<file path="src/rtl/decode_stage.sv">
// Registered N-lane RV32I decode stage with valid/ready flow control, wrapping sequence ids and flush.
// Optional illegal-instruction flag per lane is enabled by defining DECODE_ILLEGAL_DETECT_EN.
module decode_stage #(
  parameter int N_LANES = 2,
  parameter int SEQ_W   = 6,
`ifdef DECODE_ILLEGAL_DETECT_EN
  localparam int DEC_W  = 68
`else
  localparam int DEC_W  = 67
`endif
) (
  input  logic                     clk,
  input  logic                     rst_aL,
  input  logic                     flush,
  input  logic                     in_valid,
  output logic                     in_ready,
  input  logic [N_LANES-1:0]       in_mask,
  input  logic [32*N_LANES-1:0]    in_instr,
  output logic                     out_valid,
  input  logic                     out_ready,
  output logic [N_LANES-1:0]       out_mask,
  output logic [SEQ_W-1:0]         out_seq,
  output logic [DEC_W*N_LANES-1:0] out_dec
);

  localparam logic [6:0] OP_OP     = 7'b0110011;
  localparam logic [6:0] OP_OP_IMM = 7'b0010011;
  localparam logic [6:0] OP_LOAD   = 7'b0000011;
  localparam logic [6:0] OP_STORE  = 7'b0100011;
  localparam logic [6:0] OP_BRANCH = 7'b1100011;
  localparam logic [6:0] OP_LUI    = 7'b0110111;
  localparam logic [6:0] OP_AUIPC  = 7'b0010111;
  localparam logic [6:0] OP_JAL    = 7'b1101111;
  localparam logic [6:0] OP_JALR   = 7'b1100111;

  // Handshake: a group moves in when in_valid & in_ready, and out when out_valid & out_ready.
  // The held group is frozen while out_valid & ~out_ready; flush blocks input and drops the held group.

  logic [SEQ_W-1:0]         seq_next;
  logic [N_LANES-1:0]       prefix;
  logic [SEQ_W-1:0]         count;
  logic [DEC_W*N_LANES-1:0] dec_group;
  logic                     push;

  function automatic logic [DEC_W-1:0] decode_lane(input logic [31:0] ins);
    logic [6:0]  op;
    logic [2:0]  f3;
    logic        is_op, is_opi, is_ld, is_st, is_br, is_lu, is_au, is_jl, is_jr;
    logic        t_r, t_i, t_s, t_b, t_u, t_j;
    logic [31:0] imm;
    logic [66:0] pkt;
`ifdef DECODE_ILLEGAL_DETECT_EN
    logic        illegal;
`endif
    op     = ins[6:0];
    f3     = ins[14:12];
    is_op  = (op == OP_OP);
    is_opi = (op == OP_OP_IMM);
    is_ld  = (op == OP_LOAD);
    is_st  = (op == OP_STORE);
    is_br  = (op == OP_BRANCH);
    is_lu  = (op == OP_LUI);
    is_au  = (op == OP_AUIPC);
    is_jl  = (op == OP_JAL);
    is_jr  = (op == OP_JALR);
    t_r = is_op;
    t_i = is_opi | is_ld | is_jr;
    t_s = is_st;
    t_b = is_br;
    t_u = is_lu | is_au;
    t_j = is_jl;
`ifdef DECODE_ILLEGAL_DETECT_EN
    illegal = (ins[1:0] != 2'b11) |
              ~(is_op | is_opi | is_ld | is_st | is_br | is_lu | is_au | is_jl | is_jr);
    if (illegal) begin
      {t_r, t_i, t_s, t_b, t_u, t_j} = 6'b0;
    end
`endif
    imm = 32'h0;
    if (t_i)      imm = {{20{ins[31]}}, ins[31:20]};
    else if (t_s) imm = {{20{ins[31]}}, ins[31:25], ins[11:7]};
    else if (t_b) imm = {{19{ins[31]}}, ins[31], ins[7], ins[30:25], ins[11:8], 1'b0};
    else if (t_u) imm = {ins[31:12], 12'h000};
    else if (t_j) imm = {{11{ins[31]}}, ins[31], ins[19:12], ins[20], ins[30:21], 1'b0};
    pkt = {t_r | t_i | t_u | t_j,              // rd_valid
           t_r | t_s | t_b,                    // rs2_valid
           t_r | t_i | t_s | t_b,              // rs1_valid
           ins[11:7], ins[24:20], ins[19:15], f3, imm,
           t_r, t_i, t_s, t_b, t_u, t_j,
           is_op & (f3 == 3'b000) & ins[30],
           (is_op | is_opi) & (f3 == 3'b101) & ins[30],
           is_lu, is_jr, is_ld | is_st,
           f3[1:0], f3[2]};
`ifdef DECODE_ILLEGAL_DETECT_EN
    return {illegal, pkt};
`else
    return pkt;
`endif
  endfunction

  // Only the contiguous run of set mask bits starting at lane 0 is kept.
  always_comb begin
    logic run;
    run       = 1'b1;
    prefix    = '0;
    count     = '0;
    dec_group = '0;
    for (int i = 0; i < N_LANES; i++) begin
      run       = run & in_mask[i];
      prefix[i] = run;
      count     = count + SEQ_W'(run);
      if (run) dec_group[i*DEC_W +: DEC_W] = decode_lane(in_instr[i*32 +: 32]);
    end
  end

  assign in_ready = ~flush & (~out_valid | out_ready);
  assign push     = in_valid & in_ready;

  always_ff @(posedge clk or negedge rst_aL) begin
    if (!rst_aL) begin
      out_valid <= 1'b0;
      out_mask  <= '0;
      out_seq   <= '0;
      out_dec   <= '0;
      seq_next  <= '0;
    end else if (flush) begin
      out_valid <= 1'b0;
    end else if (push) begin
      out_valid <= |prefix;
      out_mask  <= prefix;
      out_seq   <= seq_next;
      out_dec   <= dec_group;
      seq_next  <= seq_next + count;
    end else if (out_valid && out_ready) begin
      out_valid <= 1'b0;
    end
  end

endmodule

</file>
<file path="config.mk">
export PLATFORM = ihp-sg13g2
export DESIGN_NAME = decode_stage
export DESIGN_NICKNAME = d
export VERILOG_FILES = /design/src/rtl/decode_stage.sv
export SDC_FILE = /design/constraint.sdc
export NUM_CORES = 1
export LEC_CHECK = 0
export ABC_AREA = 1
export BUFFER_PORTS_ARGS = -buffer_cell sg13g2_buf_2
export CAP_MARGIN = 20
export CORE_MARGIN = 20
export CORE_UTILIZATION = 35
export CTS_CLUSTER_DIAMETER = 80
export CTS_CLUSTER_SIZE = 4
export DETAILED_ROUTE_END_ITERATION = 10
export GPL_ROUTABILITY_DRIVEN = 0
export PLACE_DENSITY = 0.63
export SLEW_MARGIN = 5
export SYNTH_ARGS = -nofsm -noshare
export SYNTH_HDL_FRONTEND = slang
export SYNTH_SLANG_ARGS = --single-unit
</file>
<file path="constraint.sdc">
create_clock -name clk -period 1.6 [get_ports clk]
set_input_delay 0.08 -clock clk [delete_from_list [all_inputs] [get_ports clk]]
set_output_delay 0.08 -clock clk [all_outputs]
set_load 0.01 [all_outputs]
</file>
Word level (Yosys, flattened, before mapping)
Index checks and enable logic that the tools add are counted.
- output and inout bits: 144
- logic and storage cells: 86
- input port bits: 71
- register bits: 149
- reduce and logical (&&, ||, !) cells: 6
- muxes and demuxes: 15
- bitwise logic cells: 38
- $add $sub $neg: 2
- equality and inequality tests: 20
- operators by type and width (operator ; count):
    2-to-1 mux 32 bit ; 10
    2-to-1 mux 67 bit ; 2
    == test 7 x 6 -> 1 bit (second input constant) ; 6
    == test 7 bit (second input constant) ; 6
    == test 7 x 5 -> 1 bit (second input constant) ; 4
    OR 1 bit ; 25
    == test 7 x 2 -> 1 bit (second input constant) ; 2
    AND 1 bit ; 11
    adder 6 x 2 -> 6 bit ; 1
    == test 3 bit (second input constant) ; 2
    zero test 3 bit ; 2
    2-to-1 mux 1 bit ; 3
    nonzero test 3 bit ; 1
    adder 1 x 1 -> 2 bit ; 1
    inverter 1 bit ; 2
    AND reduction 2 bit ; 1
    OR reduction 2 bit ; 1
    logical AND 1 bit ; 1

Depth between registers and ports, before layout
Gate-level depths: netlist (run 1).
- word-level depth: 7
- mapped depth: 10
- depth with buffers taken out: 9

Least setup slack after synthesis (run 1)
Ideal clock, no wire load.
- kind: reg-to-reg
- start: register out_valid
- end: register out_dec[105]
- setup slack: 0.575 ns
- data required time: 1.482 ns
- data arrival time: 0.908 ns
- period minus slack after synthesis: 1.025 ns
- path buffers: 2
- cell stages (with the launch flop): 10
- setup time: 0.118 ns
- cell sequence: dfrbpq_1 -> a21oi_2 -> nand2_1 -> buf_4 -> nor2_2 -> inv_2 -> nor2_2 -> buf_2 -> a22oi_1 -> nand2_2
- word-level cells in the longest chain between the ends: 5
- RTL lines (what ; RTL line ; RTL):
    start: declaration ; 19 ; output logic out_valid,
    start signal: assignment ; 129 ; out_valid <= |prefix;
    inverter 1 bit ; 116 ; assign in_ready = ~flush & (~out_valid | out_ready);
    OR 1 bit ; 116 ;
    AND 1 bit ; 116 ;
    via in_ready ; 16 ; output logic in_ready,
    AND 1 bit ; 117 ; assign push = in_valid & in_ready;
    AND reduction 2 bit (no source line) ; -- ;
    end signal: assignment ; 132 ; out_dec <= dec_group;
    end: declaration ; 23 ; output logic [DEC_W*N_LANES-1:0] out_dec
The timed path passes the listed nets, and every way through them passes these cells.
A chain may end at the register's enable or synchronous reset.

Worst setup path in the final report (run 1)
- start: register out_valid
- end: register out_dec[3]
- word-level cells in the longest chain between the ends: 5
- RTL lines (what ; RTL line):
    inverter 1 bit ; 116
    OR 1 bit ; 116
    AND 1 bit ; 116
    AND 1 bit ; 117
    AND reduction 2 bit (no source line) ; --
No other way between the ends.

==> metrics.md, run 1 <==
| Metric | Value |
|---|---|
| Status | `finished, violations left` |
| Failing checks | `fanout limit` |
| Total gr overflow | `0` |
| CTS tree | `built` |
| Share of cells above drive strength 1 | `29.5%` |
| Core area | `0.0321 mm²` |
| Sequential share of the synthesized area | `60.9%` |
| Largest family of logic cells by synthesized area | `simple AND/OR/NAND/NOR gates` |
| Post-Syn Instances | `663` |
| Initial antenna violation count | `0` |
| Clk pwr share | `41.4%` |
| Endpoints failing setup | `0` |
| Worst Max-Slew Pin Slew | `0.489 ns` |
| Post-DR vias/cell | `5.76` |
| Comb power frac | `7.5%` |
| Tap cells | `0` |
| Rel. slew slack | `80.5%` |
| Vias | `6,066` |
| XOR/XNOR Fraction of Synth Area | `0.631%` |
| Fillers | `1,852` |
| Total track usage | `8.52%` |
| Largest net degree at the start of global routing | `17` |
| Startpoint Class | `register` |
| DP HPWL | `25,000 µm` |
| Simple-Gate Fraction of Synth Area | `20.0%` |
| Clock Path Buffers | `3` |
| Mux cell area share after synthesis | `0.947%` |
| Cell variety after synth | `28` |
| Placed Area | `0.0138 mm²` |
| Clock latency on the worst-skew pair | `0.37 ns` |
| Diodes inserted | `0` |
| Clock transition at path regs | `0.03 ns` |
| Crit path required time | `1.85 ns` |
| Post-route ant nets | `0` |
| Hold crit path type | `in2reg` |
| Post-Syn Area per Cell | `17.3 µm²` |
| Syn Nets | `734` |
| Area added between synthesis and finish | `42.8%` |
| Worst-case reg-to-reg path depth | `8` |
| Post-synthesis compound-gate area fraction | `11.3%` |
| Number of global-route vias before repair | `6,336` |
| Setup repair bufs after CTS | `0` |
| Pins over their fanout limit | `1` |
| Max IR drop VDD | `20.5 mV` |
| Starting Density | `35.8%` |
| Die Wd | `221 µm` |
| Port bufs | `214` |
| CTS Sinks | `143` |
| Clock root cell | `buf_8` |
| H-tree depth | `5` |
| DR WL/cell | `30.0 µm` |
| Worst EP arrival | `1.73 ns` |
| Power Dens Cells | `632 mW/mm²` |
| Max frequency | `675 MHz` |
| CTS buffer count | `49` |
| Fin. Hold Viols | `0` |
| Final core occ | `51.1%` |
| Kind of end point of the critical path | `register` |
| Hold Crit Depth | `4` |
| Net Sw Frac | `17.4%` |
| Leak Pwr | `1110 nW` |
| Final Critical Period | `1.48 ns` |
| Int Power | `0.00857 W` |
| Die H | `221 µm` |
| Synth Cell Area | `0.0115 mm²` |
| Drt drc | `0` |
| Num ports | `215` |
| Number of max-cap violations | `0` |
| Sw Pwr | `0.00181 W` |
| Seq cells post-synth | `143` |
| Slew Limit Fails | `0` |
| First-pass GRT wire length | `46,600 µm` |
| Unrepaired setup endpoints after global routing | `false` |
| Final worst clock skew | `0.00612 ns` |
| DR pass1 iterations | `5` |
| Yosys Warn Count | `1` |
| CP max FO | `8` |
| Row Count | `47` |
| Post-route cell area | `0.0164 mm²` |
| Final period util | `92.6%` |
| Setup CP Type | `reg2reg` |
| Drt total wl | `31,600 µm` |
| Die footprint | `0.0490 mm²` |
| Final nets | `1,111` |
| Seq pwr share | `51.0%` |
| Final TNS setup | `0 ns` |
| Starting DRT DRC Count | `243` |
[final timing paths]
path | start | end | slack [ns]
max | out_valid$_DFFE_PN0P_ | out_dec[3]$_DFFE_PN0P_ | 0.12
min | in_instr[20] | out_dec[54]$_DFFE_PN0P_ | 0.009
min in group asynchronous | rst_aL | out_dec[92]$_DFFE_PN0P_ | 0.03
max in group asynchronous | rst_aL | out_dec[129]$_DFFE_PN0P_ | 1.04
max reg2reg | out_valid$_DFFE_PN0P_ | out_dec[3]$_DFFE_PN0P_ | 0.12
min reg2reg | out_dec[62]$_DFFE_PN0P_ | out_dec[62]$_DFFE_PN0P_ | 0.28
[routing by layer]
layer / vias to the layer above / wire length [µm] / GRT usage, %
Metal5: - / 0 / 0
Metal4: 0 / 1420 / 0.544
Metal3: 162 / 14100 / 13.8
Metal2: 2832 / 16200 / 20.5
Metal1: 3072 / - / -
[cells in the mapped netlist, drive strengths merged]
master,n,area share [%]
a21oi,8,0.68
buf,39,3.1
dfrbpq,143,61
a22oi,43,4.1
o21ai,58,4.6
a21o,18,2.0
nand2b,3,0.24
nand3,37,2.9
inv,63,3.1
nor2,27,2.0
xnor2,5,0.63
nor3,10,0.92
nor2b,16,1.3
nand3b,1,0.11
nor4,2,0.28
nand2,179,12
mux2,6,0.95
nand4,5,0.47
[registers in the layout (all words and copies together), names as in the netlist]
register and cells:
out_mask 2, seq_next 6, out_seq 6, out_dec 128
out_valid 1
[cell families (layout without fill, tap and decap cells)]
kind of cell,count (synthesis),after routing
buf+inv,102,492
xor+xnor,5,5
simple gates,280,280
compound gates,127,127
flops,143,143
mux,6,6
[power groups by stage]
| stage | clock (W) | sequential (W) | combinational [W] |
|---|---|---|---|
| finish | 0.00430 | 0.00529 | 0.000783 |
| detailed placement | 0 | 0.00533 | 0.000696 |
| CTS | 0.00432 | 0.00530 | 0.000794 |
| global route | 0.00450 | 0.00531 | 0.000862 |
| global placement | 0 | 0.00533 | 0.000692 |
| floorplan | 0 | 0.00535 | 0.000267 |
[per-stage QoR]
step / total power (W) / hold slack (ns) / setup WS [ns] / instances
final: 0.0104 / 0.00922 / 0.119 / 1053
after global routing: 0.0107 / 0.00136 / 0.0123 / 1053
after CTS: 0.0104 / 0.000460 / 0.138 / 1053
after detailed placement: 0.00603 / 0.247 / 0.171 / 924
after global placement: 0.00602 / 0.241 / 0.156 / 924
after floorplan: 0.00562 / 0.161 / 0.575 / 663
[layout make-up]
type,instances,area [µm²],area share (%)
Clock buffer,49,1500,9.16
Multi-Input combinational cell,418,3780,23.0
Inverter,63,359,2.19
Timing Repair Buffer,365,3690,22.5
Sequential cell,143,7010,42.7
Clock inverter,15,81.6,0.497
[cells in the final DEF (no fill, tap or decap), types with 16 or more instances in the layout]
cell and count:
dlygate4sd3_1 65, dfrbpq_1 143, nand3_1 37, buf_8 35
buf_16 16, buf_1 74, a21o_1 18, nor2b_1 16
buf_2 222, nand2_1 162, a22oi_1 43, nor2_1 19
nand2_2 17, inv_1 71, o21ai_1 58
[worst max-delay path: stages (launching register included)]
cell,delay (ns)
dfrbpq_1,0.20
a21oi_2,0.08
nand2_1,0.05
buf_4,0.12
buf_2,0.15
buf_1,0.19
nand2_1,0.12
o21ai_1,0.07
dlygate4sd3_1,0.40
[timing repair]
action                    CTS  global route
resized for setup           0             0
hold endpoints to repair  101             0
hold buffers               65             0
Power figures use the tool's default switching activity.
==> inputs of run 2 (changes only) <==
- ABC_AREA: 1 -> unset
==> run 2 against run 1 <==
Effect of this change: the run still ends with fanout limit unresolved; count of clock-buffer cells in the layout unchanged; critical endpoint is now out_dec[110]$_DFFE_PN0P_; largest power group unchanged; first-iteration DRC count is 14% higher; critical path type is now in2reg; combinational power shrank 8.0%; highest routed layer unchanged; register-to-register slack better by 0.12 ns; clock power about the same.
==> metrics.md, run 2 <==
| Metric | Value |
|---|---|
| Status | `finished, violations left` |
| Failing checks | `fanout limit` |
| Synth area leader | `dfrbpq_1` |
| Clk pwr share | `41.9% (+0.5 points)` |
| Sequential share of the synthesized area | `62.1% (+1.2 points)` |
| Core area | `0.0311 mm² (-3.2%)` |
| Final period util | `85.4% (-7.2 points)` |
| Die footprint | `0.0482 mm² (-1.5%)` |
| Final TNS setup | `0 ns (unchanged)` |
| Top reg by flops | `out_dec` |
| Clock transition at path regs | `0.03 ns (about the same)` |
| Metal4 WL post-DR | `535 µm (-62%)` |
| Area added between synthesis and finish | `41.9%` |
| Clock latency on the worst-skew pair | `0.37 ns (about the same)` |
| Initial antenna violation count | `0 (unchanged)` |
| Setup CP Type | `in2reg` |
| Hold crit path type | `in2reg` |
| H-tree depth | `5 (unchanged)` |
| Commonest cells in the netlist | `dfrbpq_1 (143), nand2_1 (65), inv_1 (62)` |
| Synth area leaders | `dfrbpq_1 (62%), a22oi_1 (5.5%), nand2_1 (4.2%)` |
| Post-DR vias/cell | `5.80 (+0.69%)` |
| DR pass1 iterations | `4 (-1)` |
| Num ports | `215 (unchanged)` |
| Rel. slew slack | `84.2% (+3.7 points)` |
| Int Power | `0.00851 W (-0.68%)` |
| Power Dens Cells | `642 mW/mm² (+1.5%)` |
| Yosys Warn Count | `1 (unchanged)` |
| Seq cells post-synth | `143 (unchanged)` |
| Share of cells above drive strength 1 | `29.1% (-0.39 points)` |
| DR WL/cell | `31.2 µm (+3.8%)` |
| CP Depth | `8 (unchanged)` |
| Slew Limit Fails | `0 (unchanged)` |
| Post-synth top flop | `dfrbpq_1` |
| Vias | `5,673 (-6.5%)` |
| Post-route ant nets | `0 (unchanged)` |
| DP HPWL | `23,500 µm (-5.9%)` |
| Family with the most delay on the worst path | `simple AND/OR/NAND/NOR gates` |
| Cell variety after synth | `36 (+29%)` |
| Drt total wl | `30,500 µm (-3.6%)` |
| Worst-case reg-to-reg path depth | `6 (-2)` |
| Synth Cell Area | `0.0113 mm² (-1.9%)` |
| Tap cells | `0 (unchanged)` |
| Final nets | `1,036 (-6.8%)` |
| Fin worst setup slack | `0.234 ns (+0.115 ns)` |
| Worst hold slack | `0.0396 ns (+0.0304 ns)` |
| Overall Power | `0.0103 W (-0.96%)` |
| Commonest non-fill, non-tap cell in the layout | `buf_2` |
| Port bufs | `214 (unchanged)` |
| Fin. Hold Viols | `0 (unchanged)` |
| Number of global-route vias before repair | `6,105 (-3.6%)` |
| Endpoints failing setup | `0 (unchanged)` |
| Seq pwr share | `51.1% (about the same)` |
| First-pass GRT wire length | `45,300 µm (-2.8%)` |
| Most frequent cells in the layout | `buf_2 (220), dfrbpq_1 (143), inv_1 (77), buf_1 (76), nand2_1 (65)` |
| Syn Nets | `671 (-8.6%)` |
| Worst Path Buf+Inv | `3 (-1)` |
| Total gr overflow | `0 (unchanged)` |
| CTS Sinks | `143 (unchanged)` |
| Final worst clock skew | `0.00529 ns (-0.000822 ns)` |
| Unrepaired setup endpoints after global routing | `false` |
| Post-place setup slack | `0.231 ns (+0.0597 ns)` |
| Most common cell in the netlist | `dfrbpq_1` |
| Max frequency | `732 MHz (+8.5%)` |
| Drt drc | `0 (unchanged)` |
| CTS buffer count | `49 (unchanged)` |
| Clock Path Buffers | `3 (unchanged)` |
| Kind of end point of the critical path | `register` |
| Post-CTS Hold Buffers | `63 (-3.1%)` |
| Crit-path max cell delay | `0.41 ns (about the same)` |
| CP max FO | `7 (-1)` |
| Clock root cell | `buf_8` |
| Starting DRT DRC Count | `278 (+14%)` |
| Post-Syn Area per Cell | `18.8 µm² (+8.4%)` |
| Net Sw Frac | `17.2% (-0.23 points)` |
| Leak Pwr | `1070 nW (-3.1%)` |
| Pins over their fanout limit | `1 (unchanged)` |
| Synth top area share | `62.1% (+1.2 points)` |
| Metal3 wire length | `12,900 µm (-8.4%)` |
| Die H | `220 µm (-0.77%)` |
| Number of flip-flops in the largest register | `128 (unchanged)` |
| Final Critical Period | `1.37 ns (-0.115 ns)` |
| Crit path required time | `1.85 ns (about the same)` |
| Largest net degree at the start of global routing | `17 (unchanged)` |
| Comb power frac | `7.0% (-0.5 points)` |
| Die Wd | `220 µm (-0.77%)` |
| Biggest regs | `out_dec (128), out_seq (6), seq_next (6)` |
| CTS tree | `built` |
| Startpoint Class | `input pin` |
| Wire length on Metal2 | `17,100 µm (+5.7%)` |
| Max IR drop VDD | `8.01 mV (-61%)` |
| Worst EP arrival | `1.62 ns (-0.11 ns)` |
| Row Count | `46 (-2.1%)` |
| Diodes inserted | `0 (unchanged)` |
| Most frequent CP cell | `buf_2` |
| Critical path's slowest cell | `nor4_2` |
| Worst Max-Slew Pin Slew | `0.395 ns (-0.0936 ns)` |
| Total track usage | `8.38% (-0.14 points)` |
| Number of max-cap violations | `0 (unchanged)` |
| Sw Pwr | `0.00177 W (-2.3%)` |
| Critical-path cell list | `dlygate4sd3_1 -> buf_2 -> nor2b_2 -> nand3_1 -> nor4_2 -> buf_2 -> a22oi_1 -> nand2_1` |
| Starting Density | `36.3% (+0.48 points)` |
| Hold Crit Depth | `4 (unchanged)` |
| Setup repair bufs after CTS | `0 (unchanged)` |
| Final core occ | `51.4% (+0.37 points)` |
| Post-Syn Instances | `600 (-9.5%)` |
| Cts repair resizes | `0 (unchanged)` |
==> run 2: through the flow <==
| step | area [µm²] | instances |
|---|---|---|
| 2_1_floorplan | 11300 | 600 |
| 3_3_place_gp | 13400 | 851 |
| 3_5_place_dp | 13400 | 851 |
| 4_1_cts | 16000 | 978 |
| 5_1_grt | 16000 | 978 |
| 6_report | 16000 | 978 |
==> run 2: cells by family (layout without fill, tap and decap cells) <==
logic type | count (synthesis) | in the layout | share of synthesized area, %
muxes | 8 | 8 | 1.29
xor gates and xnor gates | 6 | 6 | 0.772
DFF | 143 | 143 | 62.1
buffers and inverters | 108 | 486 | 7.03
and+or+nand+nor | 176 | 176 | 14.0
AOI/OAI and AO/OA | 159 | 159 | 14.9
==> run 2: cell type report <==
class                           count  area, µm²
Clock buffer                       49       1500
Clock inverter                     15       81.6
Fill cell                        1733      15100
Inverter                           62        337
Multi-Input combinational cell    349       3490
Sequential cell                   143       7010
Timing Repair Buffer              360       3600
==> run 2: path summary, 6_finish.rpt <==
path / slack (ns) / endpoint / from
max reg2reg: 0.24 / out_dec[110]$_DFFE_PN0P_ / out_valid$_DFFE_PN0P_
min: 0.04 / out_dec[3]$_DFFE_PN0P_ / in_instr[1]
min reg2reg: 0.28 / seq_next[5]$_DFFE_PN0P_ / seq_next[5]$_DFFE_PN0P_
min in group asynchronous: 0.14 / out_dec[21]$_DFFE_PN0P_ / rst_aL
max: 0.23 / out_dec[110]$_DFFE_PN0P_ / in_valid
max in group asynchronous: 1.02 / out_dec[7]$_DFFE_PN0P_ / rst_aL
==> run 2: routing by layer <==
layer	GRT usage, %	vias up	part of all wire, %
Metal1	-	2924	-
Metal2	21.7	2675	56
Metal3	12.7	74	42
Metal4	0.0733	0	1.8
Metal5	0	-	0
==> run 2: worst min-delay path, delay by kind of cell <==
family	cells	cell delay (ns)
buffers and inverters	1	0.07
and+or+nand+nor	2	0.17
AOI/OAI and AO/OA	1	0.05
==> run 2: power groups by stage <==
stage               combinational (W)  sequential, W  clock [W]
finish                       0.000720        0.00525    0.00430
global route                 0.000784        0.00527    0.00452
floorplan                    0.000233        0.00531          0
global placement             0.000620        0.00529          0
CTS                          0.000721        0.00525    0.00434
detailed placement           0.000621        0.00529          0
==> inputs of run 3 (changes only) <==
- CTS_BUF_LIST: unset -> sg13g2_buf_16
- TNS_END_PERCENT: unset -> 1
==> run 3 against run 2 <==
Effect of this change: the flow still finishes with violations (fanout limit); die area unchanged; combinational power fell by 5.0%; first-iteration DRC count down 1.1%; critical path type unchanged; critical endpoint unchanged; largest cell class unchanged; highest routed layer unchanged.
==> metrics.md, run 3 (same netlist as run 2, synthesis figures left out) <==
| Metric | Value |
|---|---|
| Status | `finished, violations left` |
| Failing checks | `fanout limit` |
| Largest net degree at the start of global routing | `17 (unchanged)` |
| Total gr overflow | `0 (unchanged)` |
| Metal3 wire length | `12,900 µm (-0.13%)` |
| Drt drc | `0 (unchanged)` |
| Hold Crit Depth | `3 (-1)` |
| Max frequency | `703 MHz (-4.0%)` |
| Core area | `0.0311 mm² (unchanged)` |
| Unrepaired setup endpoints after global routing | `false` |
| Final core occ | `52.7% (+1.3 points)` |
| Vias | `5,613 (-1.1%)` |
| Clock latency on the worst-skew pair | `0.29 ns (-0.08 ns)` |
| Share of cells above drive strength 1 | `29.7% (+0.61 points)` |
| CTS tree | `built` |
| Rel. slew slack | `84.4% (+0.18 points)` |
| Layout Cells excl Fill | `958 (-2.0%)` |
| Worst hold slack | `0.0178 ns (-0.0218 ns)` |
| Hold crit path type | `in2reg` |
| Total track usage | `8.30% (-0.078 points)` |
| Die H | `220 µm (unchanged)` |
| Commonest non-fill, non-tap cell in the layout | `buf_2` |
| Biggest regs | `out_dec (128), out_seq (6), seq_next (6)` |
| RR Startpoint | `out_valid$_DFFE_PN0P_` |
| Diodes inserted | `0 (unchanged)` |
| Leak Pwr | `1070 nW (-0.53%)` |
| Kind of end point of the critical path | `register` |
| Number of max-cap violations | `0 (unchanged)` |
| Die footprint | `0.0482 mm² (unchanged)` |
| Worst EP arrival | `1.59 ns (-0.03 ns)` |
| Tap cells | `0 (unchanged)` |
| Wire length on Metal2 | `16,800 µm (-1.4%)` |
| Clock root cell | `buf_16` |
| CP startpoint | `in_mask[1]` |
| Post-DR vias/cell | `5.86 (+1.0%)` |
| Area added between synthesis and finish | `45.4%` |
| Most frequent cells in the layout | `buf_2 (220), dfrbpq_1 (143), inv_1 (77), buf_1 (76), nand2_1 (65)` |
| Crit path required time | `1.76 ns (-0.09 ns)` |
| Pins over their fanout limit | `1 (unchanged)` |
| CP max FO | `7 (unchanged)` |
| DR WL/cell | `31.6 µm (+1.3%)` |
| Number of flip-flops in the largest register | `128 (unchanged)` |
| Num ports | `215 (unchanged)` |
| Power Dens Cells | `730 mW/mm² (+14%)` |
| Final Critical Period | `1.42 ns (+0.0565 ns)` |
| Port bufs | `214 (unchanged)` |
| Worst Max-Slew Pin Slew | `0.391 ns (-0.00451 ns)` |
| Worst-case reg-to-reg path depth | `6 (unchanged)` |
| Starting Density | `36.3% (unchanged)` |
| Hold_sp | `in_instr[12]` |
| Number of global-route vias before repair | `5,966 (-2.3%)` |
| Drt total wl | `30,200 µm (-0.79%)` |
| Slew Limit Fails | `0 (unchanged)` |
| Final period util | `88.9% (+3.5 points)` |
| H-tree depth | `5 (unchanged)` |
| Post-route ant nets | `0 (unchanged)` |
| Final nets | `1,016 (-1.9%)` |
| Initial antenna violation count | `0 (unchanged)` |
| Metal4 WL post-DR | `554 µm (+3.6%)` |
| Clock Path Buffers | `3 (unchanged)` |
| DR pass1 iterations | `4 (unchanged)` |
| Startpoint Class | `input pin` |
| First-pass GRT wire length | `44,600 µm (-1.5%)` |
| Die Wd | `220 µm (unchanged)` |
| Top reg by flops | `out_dec` |
| Setup repair bufs after CTS | `0 (unchanged)` |
| CTS Sinks | `143 (unchanged)` |
| Final TNS setup | `0 ns (unchanged)` |
| Setup CP Type | `in2reg` |
| DP HPWL | `23,500 µm (unchanged)` |
| CTS buffer count | `49 (unchanged)` |
| Endpoints failing setup | `0 (unchanged)` |
| Fin. Hold Viols | `0 (unchanged)` |
| Dpl cells | `851 (unchanged)` |
| Final worst clock skew | `0.00467 ns (-0.000624 ns)` |
| Row Count | `46 (unchanged)` |
| Cts repair resizes | `0 (unchanged)` |
| Max IR drop VDD | `10.4 mV (+29%)` |
| Starting DRT DRC Count | `275 (-1.1%)` |
| Fillers | `1,681 (-3.0%)` |
| Clock transition at path regs | `0.02 ns (about the same)` |
[run 3: changes by cell type in the layout (fill, tap and decap cells not counted)]
cell	change
buf_16	+33
buf_8	-33
dlygate4sd3_1	-20
[run 3: cell type report]
class / instances / area (µm²) / area share (%)
sequential: 143 / 7010 / 42.7
clock inverter: 15 / 81.6 / 0.498
inverter: 62 / 337 / 2.06
clock buffer: 49 / 2220 / 13.5
multi-input combinational: 349 / 3490 / 21.3
timing repair buffer: 340 / 3270 / 19.9
[run 3: critical path: stages]
cell and delay (ns):
dlygate4sd3_1 0.36, buf_2 0.10, and2_1 0.10, nand3_1 0.23, nor4_2 0.40, buf_2 0.19, a22oi_1 0.08, nand2_1 0.05
[run 3: final timing paths]
kind / endpoint / slack [ns]
hold / removal: out_dec[46]$_DFFE_PN0P_ / 0.02
setup reg to reg: out_dec[110]$_DFFE_PN0P_ / 0.25
hold reg to reg: seq_next[5]$_DFFE_PN0P_ / 0.28
setup / recovery: out_dec[110]$_DFFE_PN0P_ / 0.18
min in group asynchronous: out_dec[21]$_DFFE_PN0P_ / 0.23
max in group asynchronous: out_dec[64]$_DFFE_PN0P_ / 0.93
[run 3: what timing repair did]
action | in CTS | in global routing
endpoints found under the hold margin | 73 | 0
hold buffers | 43 | 0
endpoints found under the setup margin | 0 | 0
[run 3: report_power, final]
group	switching (W)	total (W)	internal, W
Sequential	0.0000943	0.00526	0.00516
Clock	0.00157	0.00603	0.00446
Combinational	0.000348	0.000684	0.000336
[run 3: per-stage QoR]
| stage | setup slack, ns | total power, W | instance area [µm²] |
|---|---|---|---|
| after floorplan | 0.589 | 0.00554 | 11300 |
| after global placement | 0.246 | 0.00591 | 13400 |
| after detailed placement | 0.231 | 0.00591 | 13400 |
| after CTS | 0.205 | 0.0120 | 16400 |
| after global routing | 0.102 | 0.0123 | 16400 |
| final | 0.178 | 0.0120 | 16400 |
[run 3: per-layer routing]
metal | vias up | GRT usage, % | share of wire (%)
Metal4 | 0 | 0.0733 | 1.8
Metal5 | - | 0 | 0
Metal2 | 2656 | 21.3 | 56
Metal1 | 2883 | - | -
Metal3 | 74 | 12.8 | 43
